$ cat src/rtl/regfile_write_arbiter.sv
// Two-requester register-file write arbiter: one buffered write slot per requester,
// round-robin grant with same-register ordering by age, and read-hazard pending flags.
module regfile_write_arbiter #(
  parameter int unsigned DW = 32,
  parameter int unsigned AW = 5
) (
  input  logic          clk,
  input  logic          reset,
  input  logic          a_valid,
  output logic          a_ready,
  input  logic [AW-1:0] a_reg,
  input  logic [DW-1:0] a_data,
  input  logic          b_valid,
  output logic          b_ready,
  input  logic [AW-1:0] b_reg,
  input  logic [DW-1:0] b_data,
  input  logic          flush,
  output logic          RegWrite,
  output logic [AW-1:0] Write_register,
  output logic [DW-1:0] Write_data,
  input  logic [AW-1:0] Read_register1,
  input  logic [AW-1:0] Read_register2,
  output logic          pend1,
  output logic          pend2
);

  logic          a_full_q, a_full_d;
  logic [AW-1:0] a_reg_q,  a_reg_d;
  logic [DW-1:0] a_data_q, a_data_d;
  logic          age_a_q,  age_a_d;
  logic          b_full_q, b_full_d;
  logic [AW-1:0] b_reg_q,  b_reg_d;
  logic [DW-1:0] b_data_q, b_data_d;
  logic          age_b_q,  age_b_d;
  logic          last_b_q, last_b_d;

  logic gnt_a, gnt_b, a_load, b_load, same_reg;

  assign same_reg = (a_reg_q == b_reg_q) && (a_reg_q != '0);

  // Grant: lone full slot wins; on a same-register conflict the older slot wins,
  // otherwise alternate away from the previous winner.
  always_comb begin
    gnt_a = 1'b0;
    gnt_b = 1'b0;
    if (!flush) begin
      if (a_full_q && !b_full_q) begin
        gnt_a = 1'b1;
      end else if (b_full_q && !a_full_q) begin
        gnt_b = 1'b1;
      end else if (a_full_q && b_full_q) begin
        if (same_reg) begin
          if (age_b_q) gnt_b = 1'b1;
          else         gnt_a = 1'b1;
        end else if (last_b_q) begin
          gnt_a = 1'b1;
        end else begin
          gnt_b = 1'b1;
        end
      end
    end
  end

  assign a_ready = reset && !flush && (!a_full_q || gnt_a);
  assign b_ready = reset && !flush && (!b_full_q || gnt_b);
  assign a_load  = a_valid && a_ready;
  assign b_load  = b_valid && b_ready;

  always_comb begin
    Write_register = '0;
    Write_data     = '0;
    if (gnt_a) begin
      Write_register = a_reg_q;
      Write_data     = a_data_q;
    end else if (gnt_b) begin
      Write_register = b_reg_q;
      Write_data     = b_data_q;
    end
  end

  // Register 0 grants still consume the slot but never strobe the file.
  assign RegWrite = (gnt_a || gnt_b) && (Write_register != '0);

  assign pend1 = (Read_register1 != '0) &&
                 ((a_full_q && (a_reg_q == Read_register1)) ||
                  (b_full_q && (b_reg_q == Read_register1)));
  assign pend2 = (Read_register2 != '0) &&
                 ((a_full_q && (a_reg_q == Read_register2)) ||
                  (b_full_q && (b_reg_q == Read_register2)));

  // Next-state: slot occupancy, payload, age ordering and round-robin pointer.
  always_comb begin
    a_full_d = a_full_q;
    a_reg_d  = a_reg_q;
    a_data_d = a_data_q;
    b_full_d = b_full_q;
    b_reg_d  = b_reg_q;
    b_data_d = b_data_q;
    age_a_d  = age_a_q;
    age_b_d  = age_b_q;
    last_b_d = last_b_q;
    if (flush) begin
      a_full_d = 1'b0;
      b_full_d = 1'b0;
      age_a_d  = 1'b0;
      age_b_d  = 1'b0;
    end else begin
      if (gnt_a) begin
        a_full_d = 1'b0;
        last_b_d = 1'b0;
      end
      if (gnt_b) begin
        b_full_d = 1'b0;
        last_b_d = 1'b1;
      end
      if (a_load) begin
        a_full_d = 1'b1;
        a_reg_d  = a_reg;
        a_data_d = a_data;
      end
      if (b_load) begin
        b_full_d = 1'b1;
        b_reg_d  = b_reg;
        b_data_d = b_data;
      end
      // A slot loaded while the other stays occupied is the younger one.
      if (a_load && b_load) begin
        age_a_d = 1'b1;
        age_b_d = 1'b0;
      end else if (a_load) begin
        age_a_d = 1'b0;
        age_b_d = b_full_d;
      end else if (b_load) begin
        age_b_d = 1'b0;
        age_a_d = a_full_d;
      end else begin
        age_a_d = age_a_q && a_full_d;
        age_b_d = age_b_q && b_full_d;
      end
    end
  end

  always_ff @(posedge clk or negedge reset) begin
    if (!reset) begin
      a_full_q <= 1'b0;
      a_reg_q  <= '0;
      a_data_q <= '0;
      age_a_q  <= 1'b0;
      b_full_q <= 1'b0;
      b_reg_q  <= '0;
      b_data_q <= '0;
      age_b_q  <= 1'b0;
      last_b_q <= 1'b1;
    end else begin
      a_full_q <= a_full_d;
      a_reg_q  <= a_reg_d;
      a_data_q <= a_data_d;
      age_a_q  <= age_a_d;
      b_full_q <= b_full_d;
      b_reg_q  <= b_reg_d;
      b_data_q <= b_data_d;
      age_b_q  <= age_b_d;
      last_b_q <= last_b_d;
    end
  end

endmodule

$ cat config.mk
export PLATFORM = ihp-sg13g2
export DESIGN_NAME = regfile_write_arbiter
export DESIGN_NICKNAME = d
export VERILOG_FILES = /design/src/rtl/regfile_write_arbiter.sv
export SDC_FILE = /design/constraint.sdc
export NUM_CORES = 1
export LEC_CHECK = 0
export ABC_CLOCK_PERIOD_IN_PS = 2100
export BUFFER_PORTS_ARGS = -buffer_cell sg13g2_buf_2
export CORE_ASPECT_RATIO = 0.9
export CORE_MARGIN = 22
export CORE_UTILIZATION = 58
export CTS_CLUSTER_SIZE = 7
export DETAILED_ROUTE_END_ITERATION = 8
export HOLD_SLACK_MARGIN = 0.06
export PLACE_DENSITY = 0.95
export SLEW_MARGIN = 25
export SYNTH_ARGS = -nofsm -noshare
export SYNTH_HDL_FRONTEND = slang
export SYNTH_SLANG_ARGS = --single-unit
$ cat constraint.sdc
create_clock -name clk -period 2.1 [get_ports clk]
set_input_delay 0.21 -clock clk [delete_from_list [all_inputs] [get_ports clk]]
set_output_delay 0.21 -clock clk [all_outputs]
set_load 0.005 [all_outputs]
**Yosys cells after proc, flatten, opt, wreduce, memory -nomap -nowiden**

Index checks and enable logic that the tools add are counted.

- Register bits: 78
- Output and inout bits: 42
- Bits of input ports: 89
- Logic and storage cells: 79

- Eq/ne operators: 5
- Bitwise logic cells: 1
- Reductions and logical operators: 35
- Multiplexer cells: 30

Operators by type and width:

| kind | count |
|---|---|
| 2-to-1 mux 32 bit | 2 |
| 2-to-1 mux 1 bit | 26 |
| == test 5 bit | 5 |
| nonzero test 5 bit | 4 |
| logical AND 1 bit | 18 |
| 2-to-1 mux 5 bit | 2 |
| AND reduction 2 bit | 3 |
| logical OR 1 bit | 5 |
| zero test 1 bit | 3 |
| nonzero test 3 bit | 1 |
| nonzero test 2 bit | 1 |
| inverter 1 bit | 1 |

**Depth between registers and ports, before layout**

Gate-level depths: netlist of run 1.

- Depth after elaboration: 17
- Mapped depth: 10
- Gate-level depth less buffers: 5

**Worst setup path before layout of run 1**

Ideal clock, no wire load.

- Path kind: reg2out
- Start: register b_reg_q[3]
- End: output Write_data[24]
- Slack: 704 ps
- Cell stages (with the launch flop): 11
- Arrival time: 1186 ps
- Path through: dfrbpq_1 -> buf_8 -> or4_1 -> a21o_1 -> buf_1 -> nand3_1 -> buf_1 -> buf_2 -> buf_2 -> nand4_1 -> o21ai_1

- Longest elaborated chain between the ends: 9
- Elaborated cells between the ends (all ways): 14
- Classes of those cells: 1 x eq/ne; 12 x mux; 1 x reduce/logical

Ends and longest elaborated chain:

| what | line | RTL |
|---|---|---|
| start: declaration | 32 | `logic [AW-1:0] b_reg_q, b_reg_d;` |
| start signal: assignment | 160 | `b_reg_q <= b_reg_d;` |
| == test 5 bit (*) | 39 | `assign same_reg = (a_reg_q == b_reg_q) && (a_reg_q != '0);` |
| logical AND 1 bit (*) | 39 |  |
| 2-to-1 mux 1 bit | 52 | `if (same_reg) begin` |
| 2-to-1 mux 1 bit | 51 | `end else if (a_full_q && b_full_q) begin` |
| 2-to-1 mux 1 bit | 49 | `end else if (b_full_q && !a_full_q) begin` |
| 2-to-1 mux 1 bit | 47 | `if (a_full_q && !b_full_q) begin` |
| 2-to-1 mux 1 bit | 46 | `if (!flush) begin` |
| 2-to-1 mux 32 bit | 75 | `end else if (gnt_b) begin` |
| 2-to-1 mux 32 bit (*) | 72 | `if (gnt_a) begin` |
| end: declaration | 20 | `output logic [DW-1:0] Write_data,` |

Every way passes the cells marked *; elsewhere a longest branch is shown, timed or not.

**Worst setup path in the final report of run 1**

- Start: register a_reg_q[0]
- End: output Write_data[26]

- Longest elaborated chain between the ends: 9
- Elaborated cells between the ends (all ways): 15
- Classes of those cells: 1 x eq/ne; 12 x mux; 2 x reduce/logical

Ends and longest elaborated chain:

| what | line | RTL |
|---|---|---|
| start: declaration | 28 | `logic [AW-1:0] a_reg_q, a_reg_d;` |
| start signal: assignment | 156 | `a_reg_q <= a_reg_d;` |
| == test 5 bit / nonzero test 5 bit (equally long branches) | 39 |  |
| logical AND 1 bit (*) | 39 |  |
| 2-to-1 mux 1 bit | 52 |  |
| 2-to-1 mux 1 bit | 51 |  |
| 2-to-1 mux 1 bit | 49 |  |
| 2-to-1 mux 1 bit | 47 |  |
| 2-to-1 mux 1 bit | 46 |  |
| 2-to-1 mux 32 bit | 75 |  |
| 2-to-1 mux 32 bit (*) | 72 |  |

Marked as above.

==> results of run 1 <==
-- layer usage --
layer / routed length (um) / up-vias / part of all wire, % / track usage (%)
Metal1: - / 1837 / - / -
Metal2: 9990 / 1786 / 53 / 23.1
Metal3: 7880 / 159 / 42 / 14.6
Metal4: 943 / 0 / 5.0 / 0.179
Metal5: 0 / - / 0 / 0
-- cells in the mapped netlist (2+ instances only) --
library cell and count:
nand4_1 44, buf_8 11, a21oi_1 3, nor4_1 8, a22oi_1 2, buf_2 4, nand3_1 6, inv_1 41
and3_1 3, and2_1 5, buf_1 20, nand2b_1 2, o21ai_1 45, mux2_1 76, nor2b_1 5, buf_16 3
nand2_1 2, xor2_1 16, buf_4 5, dfrbpq_1 78, xnor2_1 8
-- cell type report --
| class | instances | share of cell area (%) |
|---|---|---|
| clock buffers | 17 | 4.00 |
| multi-input cells | 230 | 30.9 |
| inverters | 41 | 2.28 |
| clock inverters | 2 | 0.111 |
| repair buffers | 227 | 23.5 |
| flip-flops and latches | 78 | 39.2 |
-- kinds of logic after synthesis --
group                  count (synthesis)
buffers and inverters                 84
AND/OR/NAND/NOR                       79
flip-flops                            78
multiplexers                          76
AO/OA/AOI/OAI                         51
XOR/XNOR                              24
-- worst max path at each step --
stage,from,endpoint,slack (ns),depth (start not counted)
finish,a_reg_q[0]$_DFFE_PN0P_,Write_data[26],0.13,9
global route,a_reg_q[4]$_DFFE_PN0P_,Write_data[26],-0.04,9
CTS,a_reg_q[0]$_DFFE_PN0P_,Write_data[18],0.01,9
detailed placement,b_reg_q[3]$_DFFE_PN0P_,Write_data[28],0.29,8
global placement,b_reg_q[3]$_DFFE_PN0P_,Write_register[3],0.39,8
floorplan,b_reg_q[3]$_DFFE_PN0P_,Write_data[24],0.70,10
-- flip-flops by register name, summed over array words and instances, names as in the netlist --
| signal | flops |
|---|---|
| b_data_q | 32 |
| b_reg_q | 5 |
| a_full_q | 1 |
| b_full_q | 1 |
| age_b_q | 1 |
| a_data_q | 32 |
| last_b_q | 1 |
| a_reg_q | 5 |
-- stage by stage --
step | hold WS (ns) | instance area [um^2] | util [%] | worst slack, ns
after floorplan | 0.299 | 7720 | - | 0.704
after global placement | 0.308 | 8630 | 67.1 | 0.389
after detailed placement | 0.311 | 8630 | 67.1 | 0.293
after CTS | 0.0602 | 9150 | 71.2 | 0.0106
after global routing | 0.0610 | 9800 | 76.2 | -0.0404
final | 0.0759 | 9800 | 76.2 | 0.129
-- where the power goes --
part | switching [mW] | internal [mW]
Sequential | 0.145 | 2.34
Clock | 0.378 | 0.576
Combinational | 0.227 | 0.332
-- what timing repair did --
item                                   4_1_cts  5_1_grt
hold buffers                                 5       37
pin swaps                                    2        1
setup endpoints to repair                   29       31
resized for setup                            2       18
setup buffers                                4        0
endpoints found under the hold margin        5       37
==> results.toml, run 1 <==
[worst_setup_path]
cp_slowest_cell = "dfrbpq_2"
startpoint_type = "register"
crit_top_cell = "buf_2"
path_cells = "xnor2_1, nand4_1, buf_2, o21ai_1, nand3_1, buf_4, buf_2, o21ai_1, buf_2"
crit_required_ns = 1.89
worst-path-buf-inv = 4
crit_fanout = 8
slowest_delay_ns = 0.25
cpLargestDelayFamily = "buffers and inverters"
r2r-end = "a_data_q[19]$_DFFE_PN0P_"
path_class = "reg -> out"
reg2reg_depth = 8
end_kind = "output pin"
r2r_slack_ns = 0.42
crit_arrival_ns = 1.76
r2r-start = "a_reg_q[0]$_DFFE_PN0P_"

[floorplan]
die_y_um = 153
tap_cells = 0
initial_core_util_pct = 60.1
die_w_um = 166
num_rows = 28
die_area_um2 = 25400
io_pins = 131
design.core.area_um2 = 12900

[clocking]
cts_buffers = 17
cts.sinks = 78
cts_buffer_depth = 2
cts_tree = "done"
clk_pin_slew_worst_paths_ns = 0.03
clk_latency_ns = 0.33
ctsRootBufferMaster = "buf_4"
h-tree-depth = 4

[synthesis]
ys.flop_type = "dfrbpq_1"
yosysWarnings = 1
synth-seq-cells = 78
synth_xor_area_share_pct = 4.51
synthMuxAreaShare_pct = 17.9
synthCells = 392
yosys.area.top_type = "dfrbpq_1"
syn_area_um2 = 7720
synth_comb_area_leader = "multiplexers"
synth_fp_nets = 481
synth-simple-area-share_pct = 10.7
synth-compound-area-share_pct = 6.09
postSynthAreaPerCell_um2 = 19.7
synth_top_cells_by_area = "dfrbpq_1 (50%), mux2_1 (18%), nand4_1 (6.2%)"
ys_seq_area_share_pct = 49.5
synth_top_area_share_pct = 49.5
yosysUniqueCellTypes = 26

[timing]
finalSetupTns_ns = 0
drv_fanout = 1
min_period_ns = 1.97
skew_ns = 0.00525
tightest_slew_ns = 0.237
maxSlewViolCount = 0
relSlewSlack_pct = 90.5
fmax_mhz = 507
timing.final.crit_share_pct = 93.8
finalSetupViolCount = 0
finalHoldViolCount = 0

[routing]
drc = 0
num_vias = 3782
viasPerCell = 6.36
wl_per_cell_um = 31.6
dr.pass1.iters = 4
wirelength_um = 18800
postRouteAntennaNets = 0
first_iter_violations = 289

[finish]
seq_area_um2 = 3840
final_common_cell = "buf_2"
multi_input_area_um2 = 3030
diodes = 0
final_nets = 684
final_cell_count_no_fill = 595
final_cell_mix = "buf_2 (145), mux2_1 (76), dfrbpq_1 (70)"
fill_cells = 494
syn_to_final_growth_pct = 26.9
drive_gt1_share_pct = 29.1

[flow_run]
drv_cap = 0

[worst_hold_path]
hold_start = "b_data[20]"
hold_class = "in -> reg"
whs_path_depth = 2
hold_end = "b_data_q[20]$_DFFE_PN0P_"

[power]
p_total_mw = 3.99
worst_ir_drop_vdd_mv = 4.68
power.density_nw_per_um2 = 408
leakage_nw = 282

[grt]
antenna_found_initial = 0
grt_pass1_wl_um = 26400
grt_max_degree = 17
gr-total-overflow = 0
grt_pass1_vias = 3710
track_usage_pct = 9.19

[placement]
dpl.hpwl_um = 13900
gp_congestion = 0.546
portBuffers = 130
placedCellCount = 530

[run_status]
violations = "fanout limit"
status = "finished with violations"
No activity file was read; power rests on OpenSTA's default activity.
==> inputs of run 2 (changes only) <==
--- a/config.mk
+++ b/config.mk
@@ -6,7 +6,7 @@
 export NUM_CORES = 1
 export LEC_CHECK = 0
 export ABC_CLOCK_PERIOD_IN_PS = 2100
-export BUFFER_PORTS_ARGS = -buffer_cell sg13g2_buf_2
+export BUFFER_PORTS_ARGS = -buffer_cell sg13g2_buf_4
 export CORE_ASPECT_RATIO = 0.9
 export CORE_MARGIN = 22
 export CORE_UTILIZATION = 58
==> run 2 against run 1 <==
The flow still finishes with violations (fanout limit); first-iteration DRC count rose by 27%; register-to-register slack got worse by 0.17 ns; flip-flop and latch count did not move; worst hold slack improved by 0.00061 ns; global-route usage rose by 0.15 points; clock skew rose by 0.0026 ns; final cell count rose by 5.2%; via count rose by 5.8%; total power rose by 3.1%; clock power rose by 0.6%; critical path depth did not move; fmax fell by 5.5%; critical path type unchanged; largest cell class unchanged.
==> results.toml, run 2 (same netlist as run 1, synthesis figures left out) <==
[worst_hold_path]
hold_class = "in -> reg"
hold_end = "a_reg_q[4]$_DFFE_PN0P_"
hold_start = "a_reg[4]"
whs_path_depth = 2

[floorplan]
tap_cells = 0
io_pins = 131
design.core.area_um2 = 12900
num_rows = 28
die_area_um2 = 25400
initial_core_util_pct = 60.1
die_w_um = 166
die_y_um = 153

[finish]
reg_top3 = "a_data_q: 32 flops, b_data_q: 32 flops"
final_common_cell = "buf_4"
final_cell_mix = "buf_4 (132), mux2_1 (76), dfrbpq_1 (70)"
multi_input_area_um2 = 3040
final_nets = 715
diodes = 0
seq_area_um2 = 3840
utilization_pct = 84.7
syn_to_final_growth_pct = 41.1
drive_gt1_share_pct = 26.8
fill_cells = 393

[routing]
first_iter_violations = 366
viasPerCell = 6.39
wirelength_um = 20700
postRouteAntennaNets = 0
num_vias = 4001
wl_metal4_um = 1400
wl_metal3_um = 8240
wl_metal2_um = 11000
drc = 0
wl_per_cell_um = 33.1
dr.pass1.iters = 5

[worst_setup_path]
worst-path-buf-inv = 4
crit_arrival_ns = 1.88
path_cells = "xnor2_1, nand4_1, buf_2, o21ai_1, buf_1, buf_1, nand4_1, o21ai_1, buf_4"
end_kind = "output pin"
crit_required_ns = 1.89
crit_fanout = 7
r2r-start = "a_reg_q[1]$_DFFE_PN0P_"
r2r_slack_ns = 0.25
r2r-end = "b_data_q[28]$_DFFE_PN0P_"
reg2reg_depth = 9
cp_slowest_cell = "dfrbpq_2"
cpLargestDelayFamily = "buffers and inverters"
startpoint_type = "register"
slowest_delay_ns = 0.23
path_class = "reg -> out"

[grt]
grt_pass1_wl_um = 26900
antenna_found_initial = 0
gr-total-overflow = 0
grt_pass1_vias = 3709
grt_max_degree = 17
track_usage_pct = 9.34

[clocking]
ctsRootBufferMaster = "buf_4"
h-tree-depth = 4
cts_buffers = 17
cts.sinks = 78
cts_buffer_depth = 2
clk_pin_slew_worst_paths_ns = 0.03
cts_tree = "done"
clk_latency_ns = 0.33

[timing]
drv_fanout = 1
finalSetupTns_ns = 0
relSlewSlack_pct = 89.2
min_period_ns = 2.09
finalSetupViolCount = 0
finalHoldViolCount = 0
fmax_mhz = 479
fin_ws_ns = 0.0143
timing.final.crit_share_pct = 99.3
maxSlewViolCount = 0
skew_ns = 0.00785
tightest_slew_ns = 0.272

[power]
leakage_nw = 246
power.density_nw_per_um2 = 378
worst_ir_drop_vdd_mv = 6.27

[placement]
portBuffers = 130
pre_cts_ws_ns = 0.296
gp_congestion = 0.549
dpl.hpwl_um = 14000

[run_status]
status = "finished with violations"
violations = "fanout limit"

[flow_run]
drv_cap = 0
[run 2: cell count changes in the layout (fill, tap and decap cells not counted), sizes merged]
cell,previous run,this run
buf,202,214
dlygate4sd3,42,61
[run 2: power by group]
part | internal (mW) | switching [mW]
registers | 2.34 | 0.146
clock network | 0.576 | 0.383
logic | 0.413 | 0.262
[run 2: area by class of cell]
class                   instances  area share [%]
repair buffers                258            31.2
multi-input cells             230            27.9
clock inverters                 2           0.100
flip-flops and latches         78            35.2
inverters                      41            2.05
clock buffers                  17            3.60
[run 2: how the worst max path moves through the flow]
stage	startpoint	to	slack, ns	cells after the start
2_1_floorplan	b_reg_q[3]$_DFFE_PN0P_	Write_data[24]	0.70	10
3_3_place_gp	b_reg_q[3]$_DFFE_PN0P_	Write_data[25]	0.33	8
3_5_place_dp	b_reg_q[3]$_DFFE_PN0P_	b_data_q[1]$_DFFE_PN0P_	0.30	7
4_1_cts	a_reg_q[0]$_DFFE_PN0P_	Write_data[14]	0.006	9
5_1_grt	b_reg_q[1]$_DFFE_PN0P_	Write_data[1]	-0.08	9
6_report	a_reg_q[1]$_DFFE_PN0P_	Write_data[1]	0.01	9
[run 2: timing repair]
action / in CTS / in global routing
endpoints found under the hold margin: 13 / 48
setup buffers: 5 / 10
setup endpoints to repair: 32 / 36
resized for setup: 1 / 16
pin swaps: 2 / 5
hold buffers: 13 / 48
[run 2: stage by stage]
stage                     hold slack (ns)  instances  total power [mW]  cell area [um^2]
after detailed placement            0.310        531              3.03              9340
after global placement              0.309        531              2.99              9340
after CTS                          0.0600        568              3.99             10000
after floorplan                     0.299        392              2.84              7720
after global routing               0.0537        626              4.23             10900
final                              0.0765        626              4.12             10900
[run 2: routing by layer]
metal / vias to the layer above / global-route usage, % / share of wire (%)
Metal2: 1904 / 24.3 / 53
Metal3: 200 / 14.3 / 40
Metal5: - / 0 / 0.18
Metal1: 1892 / - / -
Metal4: 5 / 0 / 6.8
==> inputs of run 3 (changes only) <==
--- a/config.mk
+++ b/config.mk
@@ -8,11 +8,13 @@
 export ABC_CLOCK_PERIOD_IN_PS = 2100
 export BUFFER_PORTS_ARGS = -buffer_cell sg13g2_buf_4
 export CORE_ASPECT_RATIO = 0.9
-export CORE_MARGIN = 22
+export CORE_MARGIN = 20
 export CORE_UTILIZATION = 58
+export CTS_CLUSTER_DIAMETER = 40
 export CTS_CLUSTER_SIZE = 7
 export DETAILED_ROUTE_END_ITERATION = 8
 export HOLD_SLACK_MARGIN = 0.06
+export MAX_ROUTING_LAYER = Metal4
 export PLACE_DENSITY = 0.95
 export SLEW_MARGIN = 25
 export SYNTH_ARGS = -nofsm -noshare
==> run 3 against run 2 <==
The flow still finishes with violations (fanout limit); via count rose by 1.0%; sequential power barely moved; combinational power fell by 4.1%; non-clock buffer count fell by 16; flip-flop and latch count did not move; utilization fell by 1.6 points; sequential share of layout area rose by 0.67 points; register-to-register slack barely moved; highest routed layer is now Metal4; critical path type unchanged; total power barely moved.
==> results.toml, run 3 (same netlist as run 1, synthesis figures left out) <==
[routing]
num_vias = 4042
viasPerCell = 6.63
postRouteAntennaNets = 0
wl_metal3_um = 8360
drc = 0
highest_layer = "Metal4"
wl_metal2_um = 11400
wl_per_cell_um = 34.5
first_iter_violations = 422
dr.pass1.iters = 4
wl_metal4_um = 1310
wirelength_um = 21100

[placement]
portBuffers = 130
placedCellCount = 537
dpl.hpwl_um = 14100
gp_congestion = 0.699

[timing]
timing.final.crit_share_pct = 97.4
finalHoldViolCount = 0
tightest_slew_ns = 0.412
relSlewSlack_pct = 83.6
drv_fanout = 1
maxSlewViolCount = 0
skew_ns = 0.00469
fmax_mhz = 489
min_period_ns = 2.04
finalSetupViolCount = 0

[floorplan]
io_pins = 131
die_area_um2 = 24100
die_w_um = 162
design.core.area_um2 = 12900
initial_core_util_pct = 60.1
num_rows = 28
die_y_um = 149
tap_cells = 0

[grt]
grt_max_degree = 17
grt_pass1_vias = 3762
grt_pass1_wl_um = 27400
gr-total-overflow = 0
track_usage_pct = 14.2
antenna_found_initial = 0

[finish]
final_cell_mix = "buf_4 (132), mux2_1 (76), dfrbpq_1 (70)"
multi_input_area_um2 = 3020
syn_to_final_growth_pct = 38.5
final_common_cell = "buf_4"
fill_cells = 404
final_nets = 699
drive_gt1_share_pct = 28.4
seq_area_um2 = 3840
reg_top3 = "a_data_q: 32 flops, b_data_q: 32 flops"
final_cell_count_no_fill = 610
diodes = 0

[worst_setup_path]
end_kind = "output pin"
path_cells = "nor2b_1, buf_1, buf_1, nand4_1, o21ai_1, buf_4"
crit_fanout = 8
worst-path-buf-inv = 3
path_class = "reg -> out"
startpoint_type = "register"
crit_top_cell = "buf_1"
cp_slowest_cell = "nor2b_1"
cpLargestDelayFamily = "simple AND/OR/NAND/NOR gates"
slowest_delay_ns = 0.38
crit_arrival_ns = 1.83
crit_required_ns = 1.89

[power]
leakage_nw = 254
p_total_mw = 4.11
worst_ir_drop_vdd_mv = 7.20
power.density_nw_per_um2 = 385

[clocking]
ctsRootBufferMaster = "buf_4"
cts_tree = "done"
cts_buffers = 17
clk_pin_slew_worst_paths_ns = 0.03
clk_latency_ns = 0.34
cts_buffer_depth = 2
cts.sinks = 78
h-tree-depth = 4

[run_status]
violations = "fanout limit"
status = "finished with violations"

[flow_run]
drv_cap = 0

[worst_hold_path]
hold_class = "in -> reg"
[run 3: final timing paths]
check                                         from                        to  slack [ns]  depth (start not counted)
setup reg to reg            b_reg_q[3]$_DFFE_PN0P_  b_data_q[21]$_DFFE_PN0P_        0.24                         10
min in group asynchronous                    reset  a_data_q[29]$_DFFE_PN0P_        0.10                          1
hold reg to reg            a_data_q[6]$_DFFE_PN0P_   a_data_q[6]$_DFFE_PN0P_        0.32                          1
max in group asynchronous                    reset  a_data_q[11]$_DFFE_PN0P_        0.87                          6
setup / recovery                b_full_q$_DFF_PN0_             Write_data[0]        0.06                          6
hold / removal                           a_data[2]   a_data_q[2]$_DFFE_PN0P_        0.06                          2
[run 3: repair_timing]
action | CTS | global route
resized for setup | 0 | 19
hold buffers | 26 | 25
pin swaps | 2 | 2
setup endpoints to repair | 25 | 34
endpoints found under the hold margin | 26 | 25
setup buffers | 1 | 2
[run 3: final cells by class]
cell class	count	area share, %
inverter	41	2.09
multi-input combinational	230	28.3
timing repair buffer	242	29.9
sequential	78	35.9
clock inverter	2	0.102
clock buffer	17	3.67
[run 3: per-stage QoR]
stage	instance area (um^2)	setup WS, ns	hold slack [ns]	setup TNS (ns)	utilization, %
global placement	9390	0.365	0.309	0	73.1
floorplan	7720	0.704	0.299	0	-
finish	10700	0.0552	0.0645	0	83.1
detailed placement	9390	0.303	0.310	0	73.1
CTS	10200	0.000145	0.0601	0	79.6
global route	10700	-0.0451	0.0473	-0.274	83.1
[run 3: where the power goes]
part	internal, mW	switching [mW]
Combinational	0.393	0.255
Clock	0.577	0.396
Sequential	2.34	0.158
Total	3.31	0.808
[run 3: worst register-to-register path, delay by kind of cell, from the launching register on]
family	cells	stage delay, ns
simple gates	2	0.39
compound gates	1	0.14
xor+xnor	1	0.14
flops	1	0.25
buf+inv	5	0.64
mux	1	0.19
[run 3: routing by layer]
layer	track usage [%]	vias up
Metal5	-	-
Metal4	0.386	0
Metal1	-	1878
Metal3	14.8	220
Metal2	27.4	1944
